File: src/rtl/rv32i_types.sv
// Shared RV32I type definitions.
// Holds the machine word and register index types, plus the state encoding
// used by mem_port_arbiter.
package rv32i_types;

  typedef logic [31:0] rv32i_word;
  typedef logic [4:0]  rv32i_reg;

  typedef enum logic [1:0] {
    IDLE,
    BUSY,
    RESP
  } arb_state_t;

endpackage

File: src/rtl/mem_port_arbiter_pick.sv
// arb_priority_pick: combinational one-hot winner selection.
// Scans the request vector starting at index ptr and wrapping modulo
// NUM_PORTS. With ptr tied to 0 it reduces to fixed lowest-index priority.
// Ports:
//   req   in  NUM_PORTS  request vector
//   ptr   in  PTR_W      scan start index
//   grant out NUM_PORTS  one-hot winner (all zero when no request)
module arb_priority_pick #(
  parameter int unsigned NUM_PORTS = 2,
  parameter int unsigned PTR_W     = 1
) (
  input  logic [NUM_PORTS-1:0] req,
  input  logic [PTR_W-1:0]     ptr,
  output logic [NUM_PORTS-1:0] grant
);

  logic found;

  // Outer loop walks the scan order (ptr, ptr+1, ...); inner loop maps that
  // position back to a port index so every select uses a loop constant.
  always_comb begin
    grant = '0;
    found = 1'b0;
    for (int unsigned i = 0; i < NUM_PORTS; i++) begin
      for (int unsigned j = 0; j < NUM_PORTS; j++) begin
        if (!found && req[j] && (((32'(ptr) + i) % NUM_PORTS) == j)) begin
          grant[j] = 1'b1;
          found    = 1'b1;
        end
      end
    end
  end

endmodule

File: src/rtl/mem_port_arbiter.sv
// mem_port_arbiter: shares one downstream memory port among NUM_PORTS
// requesters (port 0 = instruction fetch, port 1 = data).
// One transaction at a time: IDLE picks a winner and latches its request,
// BUSY drives the latched request downstream until mem_resp, RESP pulses
// port_resp[winner] for one cycle with the registered read data.
// Ports:
//   clk, reset_n                       clock, async active-low reset
//   port_read/port_write   [N]         per-port requests (both high = write)
//   port_wmask/address/wdata [N][..]   per-port request fields
//   port_resp [N], port_rdata          one-hot completion pulse and read data
//   mem_read/mem_write/wmask/address/wdata  downstream request
//   mem_resp, mem_rdata                downstream completion and read data
// Configuration: define MEM_ARB_RR_EN for round-robin arbitration; without
// it the lowest-index requester wins and no pointer exists.
module mem_port_arbiter
  import rv32i_types::*;
#(
  parameter int unsigned NUM_PORTS = 2,
  parameter int unsigned ADDR_W    = 32,
  parameter int unsigned DATA_W    = 32
) (
  input  logic                                 clk,
  input  logic                                 reset_n,
  input  logic [NUM_PORTS-1:0]                 port_read,
  input  logic [NUM_PORTS-1:0]                 port_write,
  input  logic [NUM_PORTS-1:0][DATA_W/8-1:0]   port_wmask,
  input  logic [NUM_PORTS-1:0][ADDR_W-1:0]     port_address,
  input  logic [NUM_PORTS-1:0][DATA_W-1:0]     port_wdata,
  output logic [NUM_PORTS-1:0]                 port_resp,
  output logic [DATA_W-1:0]                    port_rdata,
  output logic                                 mem_read,
  output logic                                 mem_write,
  output logic [DATA_W/8-1:0]                  mem_wmask,
  output logic [ADDR_W-1:0]                    mem_address,
  output logic [DATA_W-1:0]                    mem_wdata,
  input  logic                                 mem_resp,
  input  logic [DATA_W-1:0]                    mem_rdata
);

  localparam int unsigned MASK_W = DATA_W / 8;
  localparam int unsigned PTR_W  = (NUM_PORTS > 1) ? $clog2(NUM_PORTS) : 1;

  arb_state_t             state_q, state_d;
  logic [NUM_PORTS-1:0]   grant_q, grant_d;
  logic                   write_q, write_d;
  logic [ADDR_W-1:0]      addr_q, addr_d;
  logic [DATA_W-1:0]      wdata_q, wdata_d;
  logic [MASK_W-1:0]      wmask_q, wmask_d;
  logic [DATA_W-1:0]      rdata_q, rdata_d;

  logic [NUM_PORTS-1:0]   req;
  logic [NUM_PORTS-1:0]   pick_grant;
  logic [PTR_W-1:0]       pick_ptr;

`ifdef MEM_ARB_RR_EN
  logic [PTR_W-1:0]       ptr_q, ptr_d;
  assign pick_ptr = ptr_q;
`else
  assign pick_ptr = '0;
`endif

  assign req = port_read | port_write;

  arb_priority_pick #(
    .NUM_PORTS (NUM_PORTS),
    .PTR_W     (PTR_W)
  ) u_pick (
    .req   (req),
    .ptr   (pick_ptr),
    .grant (pick_grant)
  );

  always_comb begin
    state_d = state_q;
    grant_d = grant_q;
    write_d = write_q;
    addr_d  = addr_q;
    wdata_d = wdata_q;
    wmask_d = wmask_q;
    rdata_d = rdata_q;
`ifdef MEM_ARB_RR_EN
    ptr_d   = ptr_q;
`endif
    unique case (state_q)
      IDLE: begin
        if (|req) begin
          state_d = BUSY;
          grant_d = pick_grant;
          for (int unsigned j = 0; j < NUM_PORTS; j++) begin
            if (pick_grant[j]) begin
              write_d = port_write[j];
              addr_d  = port_address[j];
              wdata_d = port_wdata[j];
              wmask_d = port_wmask[j];
`ifdef MEM_ARB_RR_EN
              ptr_d   = PTR_W'((j + 1) % NUM_PORTS);
`endif
            end
          end
        end
      end
      BUSY: begin
        if (mem_resp) begin
          rdata_d = mem_rdata;
          state_d = RESP;
        end
      end
      RESP:    state_d = IDLE;
      default: state_d = IDLE;
    endcase
  end

  always_ff @(posedge clk or negedge reset_n) begin
    if (!reset_n) begin
      state_q <= IDLE;
      grant_q <= '0;
      write_q <= 1'b0;
      addr_q  <= '0;
      wdata_q <= '0;
      wmask_q <= '0;
      rdata_q <= '0;
`ifdef MEM_ARB_RR_EN
      ptr_q   <= '0;
`endif
    end else begin
      state_q <= state_d;
      grant_q <= grant_d;
      write_q <= write_d;
      addr_q  <= addr_d;
      wdata_q <= wdata_d;
      wmask_q <= wmask_d;
      rdata_q <= rdata_d;
`ifdef MEM_ARB_RR_EN
      ptr_q   <= ptr_d;
`endif
    end
  end

  // Strobes decode straight from the state register so an async reset
  // drops them immediately.
  assign mem_read    = (state_q == BUSY) && !write_q;
  assign mem_write   = (state_q == BUSY) &&  write_q;
  assign mem_address = addr_q;
  assign mem_wdata   = wdata_q;
  assign mem_wmask   = wmask_q;
  assign port_resp   = (state_q == RESP) ? grant_q : '0;
  assign port_rdata  = (state_q == RESP) ? rdata_q : '0;

endmodule

File: config.mk
export PLATFORM = asap7
export DESIGN_NAME = mem_port_arbiter
export DESIGN_NICKNAME = d
export VERILOG_FILES = /design/src/rtl/rv32i_types.sv /design/src/rtl/mem_port_arbiter_pick.sv /design/src/rtl/mem_port_arbiter.sv
export SDC_FILE = /design/constraint.sdc
export NUM_CORES = 1
export LEC_CHECK = 0
export ABC_AREA = 1
export BUFFER_PORTS_ARGS = -buffer_cell BUFx4_ASAP7_75t_R
export CAP_MARGIN = 0
export CORE_AREA = 1 1 14.2 17.7
export CORNER = BC
export CTS_CLUSTER_DIAMETER = 5
export DETAILED_ROUTE_END_ITERATION = 10
export DIE_AREA = 0 0 15.2 18.7
export PLACE_DENSITY = 0.78
export SYNTH_ARGS = -nofsm -noshare
export SYNTH_HDL_FRONTEND = slang
export SYNTH_SLANG_ARGS = --single-unit
File: constraint.sdc
# times in ps, capacitances in fF
create_clock -name clk -period 175 [get_ports clk]
set_input_delay 0 -clock clk [delete_from_list [all_inputs] [get_ports clk]]
set_output_delay 0 -clock clk [all_outputs]
set_load 0.5 [all_outputs]
==> flow_summary.toml, run 1 <==
[sta]
period_share = 1.05
worstMarginPinSlew_ps = 147
layout_setup_ws_ps = -9.05
finClkSkew_ps = 2.62
slew_headroom = 0.540
max_freq_mhz = 5430
setup_viol = 20
finalMaxSlewViolations = 0
timing.final.crit_period_ps = 184
hold_viol_final = 0
hold_slack_ps = 0.0227
rsz0062_at_grt = "yes"
tns_ps = -64.6

[route]
num_vias = 11100
drt_wl_total_um = 3700
postRouteAntennaNets = 0
drc = 0
via_per_inst = 6.25
drt_iter0_drc = 219
routedWlPerCell_um = 2.09
m3_wirelength_um = 2010
first_pass_iters = 4
wl_m2_um = 1000
m4_length_um = 443

[clock_tree]
clock_path_buffers = 2
cts_htree_levels = 3
clk_pin_slew_worst_paths_ps = 23
cts_tree = "done"
cts-root-buf = "BUFx4"
clock_sinks = 105
clk_latency_ps = 50
numCtsBuffers = 9

[final_layout]
layout-drive-gt1-share = 0.594
utilization = 0.826
syn_to_final_growth_pct = 78.1
nets = 1816
antenna_cells = 0
finalNonFillerCells = 1768

[floorplanning]
die_w_um = 15.2
initial_core_util = 0.464
ioPinCount = 279
core-area_um2 = 216
fp.dieH_um = 18.7
placementRows = 61
dieArea_um2 = 284

[setup_path]
path_class = "reg2reg"
arrival_ps = 223
critical_path_required_ps = 214
slowest_delay_ps = 50
end_kind = "register"
crit_fanout = 27
cpMaxStageDelayCell = "DFFASRHQNx1"
cp_common_cell = "AOI21x1"
path_cells = "BUFx3, AND2x2, NAND2x2, BUFx12f, AOI21x1, AOI21x1"
cp-start-kind = "register"

[placement]
dp_cells = 1212
pre_cts_slack_ps = 10.1
gp_congestion = 0.574
port_buffers = 278
dp_hpwl_um = 2000

[pwr]
p_leak_uw = 0.0990
vdd_drop_max_v = 0.0126
powerDensity_nw_per_um2 = 35100

[global_route]
grt_pass1_wl_um = 4550
grt_pass1_vias = 9250
grt_overflow = 0
grt_usage = 0.125
grt_max_degree = 60

[synthesis]
netlist_area_um2 = 100
netlist_instances = 736
yosysWarnings = 1
synth_area_per_cell_um2 = 0.136
ys_seq_area_frac = 0.397
yosysUniqueCellTypes = 19
ys_ff_latch = 105

[job]
drv_cap = 0

[status]
violations = "setup timing"
status = "finished with violations"

[min_path]
hold_class = "in2reg"
layout by cell type (no fill, tap or decap):
| cell type | n |
|---|---|
| NAND3x1 | 65 |
| INVx3 | 2 |
| AOI21x1 | 134 |
| INVx4 | 1 |
| BUFx6f | 20 |
| NOR2x2 | 1 |
| NOR2x1 | 67 |
| INVx5 | 3 |
| INVx2 | 1 |
| INVx1 | 109 |
| DFFASRHQNx1 | 105 |
| BUFx3 | 16 |
| CKINVDCx5p33 | 1 |
| AND2x2 | 1 |
| BUFx12f | 3 |
| OAI21x1 | 8 |
| AND3x4 | 1 |
| AND3x1 | 35 |
| BUFx4f | 33 |
| NAND2x1 | 39 |
| BUFx2 | 533 |
| BUFx10 | 1 |
| OA21x2 | 98 |
| BUFx12 | 1 |
| NAND2x2 | 3 |
| BUFx4 | 258 |
| TIEHIx1 | 105 |
| AO21x1 | 2 |
report_power, final:
part | total [uW] | internal (uW) | switching, uW | leakage, uW
Combinational | 3870 | 1940 | 1920 | 0.0851
Clock | 541 | 190 | 350 | 0.00137
Sequential | 1850 | 1630 | 226 | 0.0126
Total | 6260 | 3760 | 2500 | 0.0990
timing repair:
| item | in CTS | in global routing |
|---|---|---|
| endpoints found under the hold margin | 156 | 100 |
| pin swaps | 1 | 26 |
| gates resized for setup | 7 | 40 |
| hold buffers | 247 | 286 |
| setup buffers | 2 | 3 |
| cloned | 0 | 2 |
| endpoints found under the setup margin | 36 | 97 |
synth_stat cells, drive strengths merged:
cell type / count / area share
AND2: 1 / 0.00087
AND3: 36 / 0.031
AO21: 2 / 0.0017
AOI21: 134 / 0.16
BUF: 65 / 0.054
DFFASRHQN: 105 / 0.40
INV: 111 / 0.049
NAND2: 42 / 0.037
NAND3: 65 / 0.10
NOR2: 68 / 0.060
OA21: 98 / 0.10
OAI21: 8 / 0.0093
TIEHI: 1 / 0.00044
layout make-up:
type | count | area (um^2)
Timing Repair Buffer | 855 | 73.4
Tap cell | 122 | 3.56
Tie cell | 105 | 4.59
Multi-Input combinational cell | 454 | 50.4
Clock inverter | 6 | 0.787
Fill cell | 808 | 37.5
Sequential cell | 105 | 39.8
Inverter | 111 | 4.90
Clock buffer | 10 | 1.15
state kept, by name, indices dropped and copies added, names as in the netlist:
name / flops
grant_q: 2
mem_address: 32
rdata_q: 32
mem_wmask: 4
mem_wdata: 32
write_q: 1
state_q: 2
worst max-delay path, delay by kind of cell, from the launching register on:
kind | cells | cell delay [ps]
flip-flops | 1 | 50
buffers and inverters | 2 | 39
AND/OR/NAND/NOR | 2 | 38
AO/OA/AOI/OAI | 2 | 26
layer usage:
metal / share of wire / vias to the layer above / GRT usage
M1: - / 4082 / -
M2: 0.27 / 5758 / 0.244
M3: 0.54 / 973 / 0.265
M4: 0.12 / 236 / 0.0528
M5: 0.065 / 2 / 0.0503
M6: 0.00027 / 2 / 0
M7: 0.00054 / - / 0
cells by family after synthesis:
group	share of synthesized area
AOI/OAI and AO/OA	0.267
buffers and inverters	0.103
DFF	0.397
other	0.000436
and+or+nand+nor	0.233
through the flow:
step                area [um^2]  power, uW
floorplan                   105       4120
global placement            136       5230
detailed placement          136       5260
CTS                         156       5920
global route                179       6430
finish                      179       6260
worst paths after layout:
check | start | end | slack, ps | cells past startpoint
max | state_q[0] | mem_wdata[4] | -9 | 6
min in group asynchronous | reset_n | rdata_q[14] | 1 | 5
min | port_read[1] | write_q | 0.02 | 5
min reg2reg | grant_q[0] | grant_q[0] | 39 | 1
max in group asynchronous | reset_n | rdata_q[11] | 122 | 5
max reg2reg | state_q[0] | mem_wdata[4] | -9 | 6
Power figures use the tool's default switching activity.
==> run 2: changes to the inputs <==
HOLD_SLACK_MARGIN = 12.0   (was unset)
==> run 2 against run 1 <==
Effect of this change:
- the flow finishes with violations (hold timing, setup timing)
- critical path depth is 2 higher
- final area is 0.49% higher
- non-clock buffer count is 12 higher
- critical path type unchanged
- largest cell class unchanged
==> flow_summary.toml, run 2 (synthesis results as in run 1) <==
[placement]
dp_hpwl_um = 2000
gp_congestion = 0.574
port_buffers = 278

[sta]
worstMarginPinSlew_ps = 151
layout_setup_ws_ps = -3.89
slew_headroom = 0.527
max_freq_mhz = 5590
hold_viol_final = 9
period_share = 1.02
tns_ps = -24.3
rsz0062_at_grt = "yes"
finClkSkew_ps = 2.78
timing.final.crit_period_ps = 179
finalMaxSlewViolations = 0
setup_viol = 19
hold_slack_ps = -24.4

[clock_tree]
numCtsBuffers = 9
clk_latency_ps = 50
cts_tree = "done"
clk_pin_slew_worst_paths_ps = 23
clock_path_buffers = 2
cts_htree_levels = 3
cts-root-buf = "BUFx4"
clock_sinks = 105

[pwr]
power.total_uw = 6270
p_leak_uw = 0.0996
powerDensity_nw_per_um2 = 35000
vdd_drop_max_v = 0.0126

[min_path]
hold_class = "in2reg"

[route]
via_per_inst = 6.23
drt_wl_total_um = 3760
num_vias = 11100
drt_iter0_drc = 203
first_pass_iters = 4
routedWlPerCell_um = 2.11
postRouteAntennaNets = 0
drc = 0

[floorplanning]
placementRows = 61
die_w_um = 15.2
initial_core_util = 0.464
core-area_um2 = 216
ioPinCount = 279
fp.dieH_um = 18.7
dieArea_um2 = 284

[final_layout]
antenna_cells = 0
most-common-layout-cells = "545 x BUFx2, 258 x BUFx4, 134 x AOI21x1"
syn_to_final_growth_pct = 78.9
nets = 1828
fillers = 758
layout-drive-gt1-share = 0.597
final_common_cell = "BUFx2"

[setup_path]
path_class = "reg2reg"
end_kind = "register"
cp-start-kind = "register"
critical_path_required_ps = 213
crit_fanout = 8
arrival_ps = 217

[global_route]
grt_pass1_vias = 9254
grt_overflow = 0
grt_usage = 0.124
grt_pass1_wl_um = 4530
grt_max_degree = 60

[job]
drv_cap = 0

[status]
violations = "hold timing, setup timing"
status = "finished with violations"
-- run 2: cell type report --
| cell class | instances | area [um^2] | area share |
|---|---|---|---|
| Timing Repair Buffer | 867 | 74.3 | 0.414 |
| Multi-Input combinational cell | 454 | 50.4 | 0.281 |
| Sequential cell | 105 | 39.8 | 0.222 |
| Inverter | 111 | 4.90 | 0.0273 |
| Tie cell | 105 | 4.59 | 0.0256 |
| Tap cell | 122 | 3.56 | 0.0198 |
| Clock buffer | 10 | 1.15 | 0.00642 |
| Clock inverter | 6 | 0.787 | 0.00439 |
-- run 2: stage by stage --
stage,utilization,instance area [um^2],hold slack (ps),std cells,setup WS [ps]
6_report,0.830,179,-24.4,1780,-3.89
5_1_grt,0.830,179,-26.0,1780,-9.35
4_1_cts,0.723,156,-34.6,1477,-0.717
3_5_place_dp,0.629,136,10.4,1212,10.1
3_3_place_gp,0.629,136,10.6,1212,13.6
2_1_floorplan,-,105,-16.9,840,1.24
-- run 2: report_power, final --
part / switching (uW) / internal [uW] / leakage (uW)
sequential: 223 / 1630 / 0.0126
clock: 344 / 190 / 0.00137
combinational: 1940 / 1950 / 0.0856
-- run 2: layer usage --
metal  global-route usage  routed length (um)  vias up
M1                      -                   -     4106
M2                  0.242                1020     5778
M3                  0.264                2050      963
M4                 0.0528                 440      239
M5                 0.0503                 250        2
M6                      0                   0        0
M7                      0                   0        -
-- run 2: path summary, 6_finish.rpt --
path,start,endpoint,slack [ps],depth (start not counted)
worst min register to register,grant_q[0],grant_q[0],39,1
min in group asynchronous,reset_n,mem_address[27],24,6
worst max register to register,state_q[1],rdata_q[9],-4,8
max in group asynchronous,reset_n,mem_address[21],58,7
worst min-delay path,port_address[1],mem_address[1],-24,4
worst max-delay path,state_q[1],rdata_q[9],-4,8
-- run 2: worst max-delay path: stages (launching register included) --
cell and delay, ps:
DFFASRHQNx1 48, INVx2 15, BUFx3 16, NOR2x1 12, NAND2x2 14, BUFx6f 19, NAND2x1 9, OA21x2 17
BUFx2 12
-- run 2: timing repair --
action / in CTS / in global routing
hold endpoints to repair: 210 / 106
pin swaps: 1 / 26
gates resized for setup: 7 / 40
setup buffers: 2 / 3
setup endpoints to repair: 36 / 97
hold buffers: 247 / 298
cloned: 0 / 2
==> run 3: changes to the inputs <==
MAX_ROUTING_LAYER = M5   (was unset)
==> run 3 against run 2 <==
Effect of this change:
- the flow still finishes with violations (hold timing, setup timing)
- clock-buffer cell count shrank 1
- routed wire length grew 2.8%
- via count grew 1.5%
- setup slack lost 4.5 ps
- largest cell class unchanged
- maximum frequency shrank 2.5%
- core utilization grew 0.91 points
- critical endpoint is now mem_address[0]
- sequential power is essentially flat
==> flow_summary.toml, run 3 (synthesis results as in run 1) <==
[status]
status = "finished with violations"
violations = "hold timing, setup timing"

[sta]
finClkSkew_ps = 3.81
slew_headroom = 0.417
worstMarginPinSlew_ps = 187
hold_slack_ps = -24.9
layout_setup_ws_ps = -8.44
max_freq_mhz = 5450
timing.final.crit_period_ps = 183
finalMaxSlewViolations = 0
period_share = 1.05
hold_viol_final = 10
setup_viol = 100
tns_ps = -306
rsz0062_at_grt = "yes"

[route]
drt_iter0_drc = 213
first_pass_iters = 4
drt_wl_total_um = 3860
via_per_inst = 6.30
postRouteAntennaNets = 0
drc = 0
routedWlPerCell_um = 2.16
num_vias = 11300

[min_path]
hold_class = "in2reg"

[final_layout]
syn_to_final_growth_pct = 80.9
finalNonFillerCells = 1788
final_common_cell = "BUFx2"
most-common-layout-cells = "547 x BUFx2, 256 x BUFx4, 134 x AOI21x1"
nets = 1836
antenna_cells = 0
multiInputGateArea_um2 = 50.7
final_cell_area_um2 = 181
regArea_um2 = 39.8
fillers = 754
utilization = 0.840
layout-drive-gt1-share = 0.602

[placement]
dp_hpwl_um = 1980
place_area_um2 = 136
dp_cells = 1214
gp_congestion = 0.609
port_buffers = 278

[floorplanning]
placementRows = 61
core-area_um2 = 216
die_w_um = 15.2
ioPinCount = 279
fp.dieH_um = 18.7
dieArea_um2 = 284
initial_core_util = 0.464

[global_route]
grt_overflow = 0
grt_usage = 0.163
grt_pass1_wl_um = 4530
grt_pass1_vias = 9052
grt_max_degree = 60

[pwr]
powerDensity_nw_per_um2 = 36200
p_leak_uw = 0.101
vdd_drop_max_v = 0.0130

[setup_path]
arrival_ps = 221
crit_fanout = 8
path_class = "reg2reg"
end_kind = "register"
critical_path_required_ps = 212
cp-start-kind = "register"

[job]
drv_cap = 0

[clock_tree]
clock_path_buffers = 2
numCtsBuffers = 9
cts-root-buf = "BUFx4"
clk_pin_slew_worst_paths_ps = 24
cts_htree_levels = 3
clk_latency_ps = 51
clock_sinks = 105
cts_tree = "done"
## run 3: cell count changes in the layout (fill, tap and decap cells not counted), sizes merged
cell     previous run  this run
CKINVDC             1         2
BUF               877       884
## run 3: path summary, 6_finish.rpt
path / startpoint / end / cells past startpoint / slack [ps]
setup / recovery: state_q[1] / mem_address[0] / 6 / -8
hold / removal: port_wdata[28] / mem_wdata[28] / 4 / -25
setup reg to reg: state_q[1] / mem_address[0] / 6 / -8
hold reg to reg: grant_q[0] / grant_q[0] / 1 / 40
max in group asynchronous: reset_n / mem_wdata[30] / 8 / 94
min in group asynchronous: reset_n / mem_wdata[4] / 7 / 18
## run 3: power by group
part / internal [uW] / switching (uW)
Sequential: 1630 / 228
Clock: 153 / 350
Combinational: 2170 / 2040
Total: 3950 / 2620
## run 3: stage by stage
| step | total power, uW | hold slack (ps) | worst slack [ps] |
|---|---|---|---|
| after floorplan | 4120 | -16.9 | 1.24 |
| after global placement | 5250 | 9.43 | 13.4 |
| after detailed placement | 5280 | 9.42 | 11.3 |
| after CTS | 6050 | -35.5 | -2.02 |
| after global routing | 6730 | -26.2 | -11.4 |
| final | 6570 | -24.9 | -8.44 |
## run 3: cell type report
cell class | instances | share of cell area
Inverter | 111 | 0.0271
Clock inverter | 7 | 0.00579
Timing Repair Buffer | 875 | 0.419
Sequential cell | 105 | 0.219
Tie cell | 105 | 0.0253
Tap cell | 122 | 0.0196
Multi-Input combinational cell | 454 | 0.279
Clock buffer | 9 | 0.00506
## run 3: layer usage
layer	global-route usage	routed length [um]	up-vias
M7	-	0	-
M5	0.0537	251	0
M4	0.0504	464	241
M2	0.246	1030	5889
M1	-	-	4122
M3	0.262	2120	1005
M6	-	0	0
## run 3: critical path, stage by stage, from the launching register on
cell	delay [ps]
DFFASRHQNx1	50
BUFx3	20
AND2x2	21
NAND2x2	22
BUFx3	26
AOI21x1	13
AOI21x1	11
## run 3: repair_timing
item,4_1_cts,5_1_grt
hold buffers,248,299
pin swaps,21,12
gates cloned,1,4
setup endpoints to repair,34,120
gates resized for setup,33,41
setup buffers,2,6
endpoints found under the hold margin,209,103
